**config.mk**
```make
export PLATFORM = asap7
export DESIGN_NAME = rng_word_packer
export DESIGN_NICKNAME = d
export VERILOG_FILES = /design/src/rtl/rng_pkg.sv /design/src/rtl/rng_sync_fifo.sv /design/src/rtl/rng_word_packer.sv
export SDC_FILE = /design/constraint.sdc
export NUM_CORES = 1
export LEC_CHECK = 0
export BUFFER_PORTS_ARGS = -buffer_cell BUFx2_ASAP7_75t_R
export CORE_ASPECT_RATIO = 0.75
export CORE_UTILIZATION = 25
export CORNER = TC
export CTS_CLUSTER_SIZE = 20
export DETAILED_ROUTE_END_ITERATION = 8
export GPL_TIMING_DRIVEN = 0
export SETUP_SLACK_MARGIN = 20.0
export SLEW_MARGIN = 10
export SYNTH_ARGS = -nofsm -noshare
export SYNTH_HDL_FRONTEND = slang
export SYNTH_SLANG_ARGS = --single-unit
export TNS_END_PERCENT = 100
```
**constraint.sdc**
```tcl
# times in ps, capacitances in fF
create_clock -name clk -period 460 [get_ports clk]
set_input_delay 0 -clock clk [delete_from_list [all_inputs] [get_ports clk]]
set_output_delay 0 -clock clk [all_outputs]
set_load 2 [all_outputs]
```
**src/rtl/rng_pkg.sv**
```systemverilog
// Shared FSM states and word geometry for the RNG word packer.
package rng_pkg;
    typedef enum logic [1:0] {IDLE = 2'd0, COLLECT = 2'd1, DRAIN = 2'd2} state_t;
    localparam int BYTES_PER_WORD = 4;
    localparam int WORD_W = 32;
endpackage

```
**src/rtl/rng_sync_fifo.sv**
```systemverilog
// Synchronous first-word-fall-through FIFO with flush; the head word is visible with no read latency.
// A push is accepted when not full or when a pop happens in the same cycle; a pop on empty is ignored.
module rng_sync_fifo #(
    parameter int WIDTH = 32,
    parameter int DEPTH = 8
) (
    input  logic                   clk,
    input  logic                   reset,
    input  logic                   push,
    input  logic [WIDTH-1:0]       push_data,
    input  logic                   pop,
    input  logic                   flush,
    output logic [WIDTH-1:0]       head_data,
    output logic [$clog2(DEPTH):0] level,
    output logic                   empty,
    output logic                   full
);
    localparam int AW = $clog2(DEPTH);

    logic [WIDTH-1:0] mem [DEPTH];
    logic [AW-1:0]    wr_ptr;
    logic [AW-1:0]    rd_ptr;
    logic             do_push;
    logic             do_pop;

    assign empty     = (level == '0);
    assign full      = (level == (AW+1)'(DEPTH));
    assign do_pop    = pop && !empty;
    assign do_push   = push && (!full || do_pop);
    assign head_data = mem[rd_ptr];

    always_ff @(posedge clk or posedge reset) begin
        if (reset) begin
            wr_ptr <= '0;
            rd_ptr <= '0;
            level  <= '0;
        end else if (flush) begin
            wr_ptr <= '0;
            rd_ptr <= '0;
            level  <= '0;
        end else begin
            // Pointers are AW bits wide, so they wrap modulo DEPTH for free.
            if (do_push) wr_ptr <= wr_ptr + AW'(1);
            if (do_pop)  rd_ptr <= rd_ptr + AW'(1);
            level <= level + (AW+1)'(do_push) - (AW+1)'(do_pop);
        end
    end

    always_ff @(posedge clk) begin
        if (do_push && !flush) mem[wr_ptr] <= push_data;
    end
endmodule

```
**src/rtl/rng_word_packer.sv**
```systemverilog
// Packs sampled (optionally decimated/whitened) RNG bytes little-endian into words queued in a FIFO.
// Latency: first out_valid 4*DECIM cycles after start; a full FIFO freezes sampling until a slot frees.
module rng_word_packer
    import rng_pkg::*;
#(
    parameter int DEPTH   = 8,
    parameter int DECIM   = 1,
    parameter int WHITEN  = 0,
    parameter int WORDS_W = 8
) (
    input  logic                   clk,
    input  logic                   reset,
    input  logic [7:0]             rand_in,
    input  logic                   start,
    input  logic [WORDS_W-1:0]     req_words,
    input  logic                   abort,
    output logic                   busy,
    output logic                   done,
    output logic [WORD_W-1:0]      out_data,
    output logic                   out_valid,
    input  logic                   out_ready,
    output logic [$clog2(DEPTH):0] fifo_level
);
    localparam int            DW         = (DECIM > 1) ? $clog2(DECIM) : 1;
    localparam logic [DW-1:0] DECIM_LAST = DW'(DECIM - 1);

    state_t             state;
    logic [WORDS_W-1:0] remaining;
    logic [1:0]         byte_idx;
    logic [DW-1:0]      decim_cnt;
    logic [7:0]         prev_byte;
    logic [WORD_W-1:0]  pack;
    logic               held;

    logic               collecting;
    logic               sample;
    logic               last_byte;
    logic               word_vld;
    logic               push;
    logic               pop;
    logic               flush;
    logic               fifo_empty;
    logic               fifo_full;
    logic [7:0]         samp_byte;
    logic [WORD_W-1:0]  word_dat;
    logic [WORD_W-1:0]  head_dat;

    assign collecting = (state == COLLECT) && !abort;
    assign sample     = collecting && !held && (decim_cnt == DECIM_LAST);
    assign last_byte  = (byte_idx == 2'(BYTES_PER_WORD - 1));
    assign samp_byte  = (WHITEN != 0) ? (rand_in ^ prev_byte) : rand_in;
    // A completed word goes straight to the FIFO in its sampling cycle; it only parks in pack when full.
    assign word_dat   = held ? pack : {samp_byte, pack[23:0]};
    assign word_vld   = held ? collecting : (sample && last_byte);
    assign pop        = out_valid && out_ready;
    assign push       = word_vld && (!fifo_full || pop);
    assign flush      = abort && (state != IDLE);

    assign out_valid  = !fifo_empty;
    assign out_data   = out_valid ? head_dat : '0;
    assign busy       = (state != IDLE);

    always_ff @(posedge clk or posedge reset) begin
        if (reset) begin
            state     <= IDLE;
            remaining <= '0;
            byte_idx  <= '0;
            decim_cnt <= '0;
            prev_byte <= '0;
            pack      <= '0;
            held      <= 1'b0;
            done      <= 1'b0;
        end else begin
            done <= 1'b0;
            if (state == IDLE) begin
                if (start && !abort) begin
                    if (req_words == '0) begin
                        done <= 1'b1;
                    end else begin
                        state     <= COLLECT;
                        remaining <= req_words;
                        byte_idx  <= '0;
                        decim_cnt <= '0;
                        held      <= 1'b0;
                    end
                end
            end else if (abort) begin
                state     <= IDLE;
                remaining <= '0;
                byte_idx  <= '0;
                decim_cnt <= '0;
                held      <= 1'b0;
            end else if (state == DRAIN) begin
                if (fifo_empty) begin
                    done  <= 1'b1;
                    state <= IDLE;
                end
            end else begin
                if (!held) decim_cnt <= (decim_cnt == DECIM_LAST) ? '0 : decim_cnt + DW'(1);
                if (sample) begin
                    prev_byte                   <= rand_in;
                    byte_idx                    <= byte_idx + 2'd1;
                    pack[{byte_idx, 3'b000} +: 8] <= samp_byte;
                end
                if (word_vld) held <= !push;
                if (push && (remaining != '0)) begin
                    remaining <= remaining - WORDS_W'(1);
                    if (remaining == WORDS_W'(1)) state <= DRAIN;
                end
            end
        end
    end

    rng_sync_fifo #(
        .WIDTH (WORD_W),
        .DEPTH (DEPTH)
    ) u_fifo (
        .clk       (clk),
        .reset     (reset),
        .push      (push),
        .push_data (word_dat),
        .pop       (pop),
        .flush     (flush),
        .head_data (head_dat),
        .level     (fifo_level),
        .empty     (fifo_empty),
        .full      (fifo_full)
    );
endmodule

```
# After elaboration in Yosys (flattened, before gate mapping)

Memories as Yosys holds them, arrays and structs flattened.
Index checks and enable logic that the tools add are counted.

Input bits: 21
Logic and storage cells: 121
Register bits after elaboration: 57
RAM bits: 256
Memories: 1

Shift operators: 2
Reduce and logical (&&, ||, !) cells: 38
Muxes and demuxes: 48
Eq/ne operators: 10
Add/subtract/negate cells: 8
Bitwise gates (word level): 4

Memory list:

| name       | words | width | rd ports | clocked after Yosys merged registers in | wr ports | line                | text |
|---|---|---|---|---|---|---|---|
| u_fifo.mem | 8     | 32    | 1        | 0                                       | 1        | rng_sync_fifo.sv:20 | `logic [WIDTH-1:0] mem [DEPTH];` |

Operators by type and width:

| cell                     | number |
|---|---|
| $mux W32                 | 2 |
| $mux W8                  | 6 |
| $bwmux W32               | 1 |
| $shift A8 B7 Y32 const A | 1 |
| $shiftx A8 B7 Y32        | 1 |
| $mux W2                  | 14 |
| $mux W1                  | 20 |
| $reduce_and A4 Y1        | 5 |
| $logic_and A1 B1 Y1      | 12 |
| $mux W3                  | 4 |
| $reduce_bool A3 Y1       | 3 |
| $eq A8 B1 Y1 const B     | 1 |
| $logic_not A8 Y1         | 1 |
| $reduce_bool A4 Y1       | 2 |
| $reduce_bool A8 Y1       | 1 |
| $sub A8 B1 Y8 const B    | 1 |
| $neg A5 Y7               | 1 |
| $add A3 B1 Y3 const B    | 2 |
| $logic_not A1 Y1         | 6 |
| $reduce_bool A2 Y1       | 3 |
| $reduce_and A5 Y1        | 1 |
| $add A4 B1 Y4            | 1 |
| $eq A2 B2 Y1 const B     | 2 |
| $eq A4 B4 Y1 const B     | 1 |
| other kinds (14)         | 18 |

# Logic depth before layout (Yosys ltp)

Word-level depth: 12
Gate-level depth with buffers: 10
Mapped depth without buffers: 8

# Modules after synthesis

Synthesis repeated with hierarchy kept, for this count alone.

Cell total of the unflattened synthesis: 1787
Area, all modules: 234.505 um^2

Modules (own cells, without submodules):

| module          | cells each | instances | area an instance (um^2) |
|---|---|---|---|
| rng_sync_fifo   | 1493       | 1         | 195.241 |
| rng_word_packer | 294        | 1         | 39.264 |

# Worst setup path after synthesis

No wires, ideal clock.

Path kind: reg-to-reg
Start: reg state[0]
End: reg u_fifo.level[2]
Arrival time: 311.3 ps
Period minus slack after synthesis: 330.2 ps
Setup slack: 129.8 ps
Cell stages (with the launch flop): 11
Buffers on the path: 2
Required time: 441.1 ps
Cell sequence: DFFASRHQNx1 BUFx6f OR2x6 NOR3x1 AND2x2 BUFx3 NAND2x1 FAx1 XNOR2x2 XNOR2x2 AND2x2

Word-level cells in the longest chain between the ends: 11
Elaborated cells between the ends (all ways): 13
Those cells by class: add/sub (2); eq/ne (1); mux (2); reduce/logical (8)

Ends and longest elaborated chain:

| what                             | line                  | text |
|---|---|---|
| start: declaration               | rng_word_packer.sv:27 | `state_t state;` |
| start signal: assignment         | rng_word_packer.sv:65 | `state <= IDLE;` |
| start signal: assignment         | rng_word_packer.sv:80 | `state <= COLLECT;` |
| start signal: assignment         | rng_word_packer.sv:88 | `state <= IDLE;` |
| $eq A2 B1 Y1                     | rng_word_packer.sv:48 | `assign collecting = (state == COLLECT) && !abort;` |
| $logic_and A1 B1 Y1              | rng_word_packer.sv:48 |  |
| $logic_and A1 B1 Y1 (2 in a row) | rng_word_packer.sv:49 | `assign sample = collecting && !held && (decim_cnt == DECIM_LAST);` |
| $logic_and A1 B1 Y1              | rng_word_packer.sv:54 | `assign word_vld = held ? collecting : (sample && last_byte);` |
| $mux W1                          | rng_word_packer.sv:54 |  |
| $logic_and A1 B1 Y1              | rng_word_packer.sv:56 | `assign push = word_vld && (!fifo_full \|\| pop);` |
| $logic_and A1 B1 Y1              | rng_sync_fifo.sv:29   | `assign do_push = push && (!full \|\| do_pop);` |
| $add A4 B1 Y4                    | rng_sync_fifo.sv:45   | `level <= level + (AW+1)'(do_push) - (AW+1)'(do_pop);` |
| $sub A4 B1 Y4                    | rng_sync_fifo.sv:45   |  |
| $mux W4 (*)                      | rng_sync_fifo.sv:37   | `end else if (flush) begin` |
| end signal: assignment           | rng_sync_fifo.sv:45   |  |
| end: declaration                 | rng_sync_fifo.sv:14   | `output logic [$clog2(DEPTH):0] level,` |

Mark *: on every way between the ends. The rest lies on a longest branch, timed or not.
A chain may end at the register's enable or synchronous reset.

# Worst setup path after layout

Start: reg u_fifo.level[0]
End: out out_data[11]

Word-level cells in the longest chain between the ends: 2

Ends and longest elaborated chain:

| what             | line                  | text |
|---|---|---|
| $logic_not A4 Y1 | rng_sync_fifo.sv:26   | `assign empty = (level == '0);` |
| $mux W32         | rng_word_packer.sv:60 | `assign out_data = out_valid ? head_dat : '0;` |
| end: declaration | rng_word_packer.sv:19 | `output logic [WORD_W-1:0] out_data,` |

Every way passes these cells.

==> out/qor.yml <==
status: "complete, no violations"
grt_max_degree: 27
slowest_delay_ps: 81
setup_viol: 0
rows: 96
seq_area_frac_synth_pct: 42.1
total_power_w: 0.00298
clk_pin_slew_ps: 19
required_ps: 460
rsz0062_at_grt: "false"
final_core_util_pct: 28.2
cts_setup_buffers: 0
synthTopCellsByCount: "DFFHQNx1 (256), AOI21x1 (196), NAND2x1 (170)"
post-route-worst-setup-slack_ps: 55.9
async_flop_share_pct: 17.9
grt_pass1_wl_um: 8690
synth_xor_area_share_pct: 0.281
path_class: "flip-flop to primary output"
gr-usage-m2_pct: 17.3
syn-cell-area_um2: 228
power_leakage_nw: 246
multi_input_area_um2: 113
r2r_start: "state[1]"
finalHoldViolCount: 0
startpoint: "u_fifo.level[0]"
finalCritPeriodShare_pct: 87.8
slowest_stage: "DFFASRHQNx1"
place_hpwl_um: 4250
rr_worst_depth: 8
path_max_fanout: 10
viasPerCell: 7.51
syn_to_final_growth_pct: 11.7
power.density_mw_per_mm2: 11700
synth_cells: 1702
m4_usage_pct: 1.83
synth_compound_area_share_pct: 23.2
synth_comb_area_leader: "simple AND/OR/NAND/NOR gates"
critPathLaunchType: "flip-flop"
io_pins: 60
fill_cells: 3888
cts_tree: "built"
die_h_um: 28.1
antenna_cells: 0
htreeDepth: 1
place_ws_ps: 95.2
yosysTopAreaCell: "DFFHQNx1"
max_slew.worst_pin.slew_ps: 99.7
initial_core_util_pct: 25.2
post-route-drc-count: 0
grt_pass1_vias: 14600
post_drt_wl_per_cell_um: 2.72
portBuffers: 58
yosys.area_share.adder_pct: 0.0896
busiest_layer: "M2"
cts_buffers: 19
cts_num_sinks: 312
ant_nets: 0
gp_congestion: 0.570
max_freq_ghz: 2.47
synthTopCellsByArea: "DFFHQNx1 (33%), AOI21x1 (10%), DFFASRHQNx1 (9.3%)"
slew_headroom_pct: 68.8
critPathArrivalTime_ps: 404
groute.usage.overall_pct: 6.72
peakVddDrop_uv: 3370
ff_latch_area_um2: 95.9
die_x_um: 36.9
cp_common_cell: "BUFx2"
worstPathCellList: "AND4x1 > INVx1 > BUFx2 > AND3x1 > BUFx2"
syn_avg_cell_area_um2: 0.134
cap_viol_max_count: 0
drtIter0Drc: 371
ys_types: 38
synth-seq-cells: 312
report.final.slew_viol_count: 0
vias: 16300
endpoint_kind: "primary output"
dr.pass1.iters: 4
r2r_slack_ps: 85
synth-simple-area-share_pct: 26.1
dieArea_mm2: 0.00104
overflow: 0
clock_latency_ps: 91
finClkSkew_ps: 10.7
grtUsagem3_pct: 12.9
cts_resized: 0
final_nets: 1939
fp.coreArea_um2: 903
clock_path_buffers: 3
hold_path.class: "input pin to asynchronous set/reset pin"
synth_top_flop_cell: "DFFHQNx1"
yosysWarnings: 1
yosysMostFrequentCell: "DFFHQNx1"
yosysTopAreaCellShare_pct: 32.8
finalCriticalPeriod_ps: 404
cts-root-buf: "BUFx8"
layout-drive-gt1-share_pct: 40.2
timing.setup.tns_ps: 0
wirelength_um: 5890
## worst paths after layout
kind | endpoint
min in group clk | pack[5]
setup / recovery | out_data[11]
setup reg to reg | u_fifo.mem[1][30]
max in group asynchronous | pack[12]
hold reg to reg | remaining[7]
hold / removal | done
## metrics by stage
stage	cells	cell area, µm²	hold WS [ps]
3_5_place_dp	2058	242	17.3
4_1_cts	2166	255	0.276
5_1_grt	2166	255	1.53
3_3_place_gp	2056	242	35.0
6_report	2166	255	3.86
2_1_floorplan	1757	230	7.90
## sequential cells by signal (all words and copies together), names as in the netlist
signal         cells
u_fifo.wr_ptr      3
u_fifo.rd_ptr      3
done               1
held               1
u_fifo.mem       256
state              2
u_fifo.level       4
pack              32
byte_idx           2
remaining          8
## report_power, final
part | total (W) | switching [W] | internal (W)
logic | 0.00141 | 0.000782 | 0.000626
clock network | 0.000560 | 0.000279 | 0.000282
registers | 0.00101 | 0.0000672 | 0.000942
## cell families after synthesis
family,count (synthesis)
AO/OA/AOI/OAI,471
XOR/XNOR,4
adder cells (fa/ha/maj),1
buffers and inverters,300
flip-flops,312
other,1
AND/OR/NAND/NOR,613
## metal layers
layer	vias up	wire length, µm
M7	-	0
M1	5988	-
M5	0	85
M3	975	2670
M2	9222	2510
M4	81	629
M6	0	0
## worst max-delay path: cells and delay by family, from the launching register on
kind                   cells  cell delay, ps
and+or+nand+nor            2              87
DFF                        1              81
buffers and inverters      3             135
## placed cells by master, fill, tap and decap left out, types with 50 or more instances in the layout
| cell | netlist | routed |
|---|---|---|
| OR3x1 | 73 | 73 |
| OA211x2 | 129 | 129 |
| AO21x1 | 50 | 50 |
| OA21x2 | 71 | 71 |
| TIEHIx1 | 1 | 56 |
| DFFASRHQNx1 | 56 | 56 |
| INVx1 | 154 | 153 |
| NAND2x1 | 170 | 170 |
| DFFHQNx1 | 256 | 256 |
| BUFx2 | 117 | 263 |
| AND2x2 | 121 | 121 |
| AOI21x1 | 196 | 196 |
| AND2x4 | 88 | 88 |
## layout make-up
cell class,instances,share of cell area (%)
tie,56,0.962
sequential,312,37.7
timing repair buffer,139,4.15
clock inverter,1,0.126
clock buffer,28,2.48
buffer,146,4.71
tap,241,2.76
multi-input combinational,1089,44.5
inverter,154,2.65
## repair_timing
action                                 in CTS  in global routing
hold buffers                               79                  0
endpoints found under the hold margin     138                  0
setup endpoints to repair                   0                  0
Note: power is estimated with default switching activity, not from simulation.
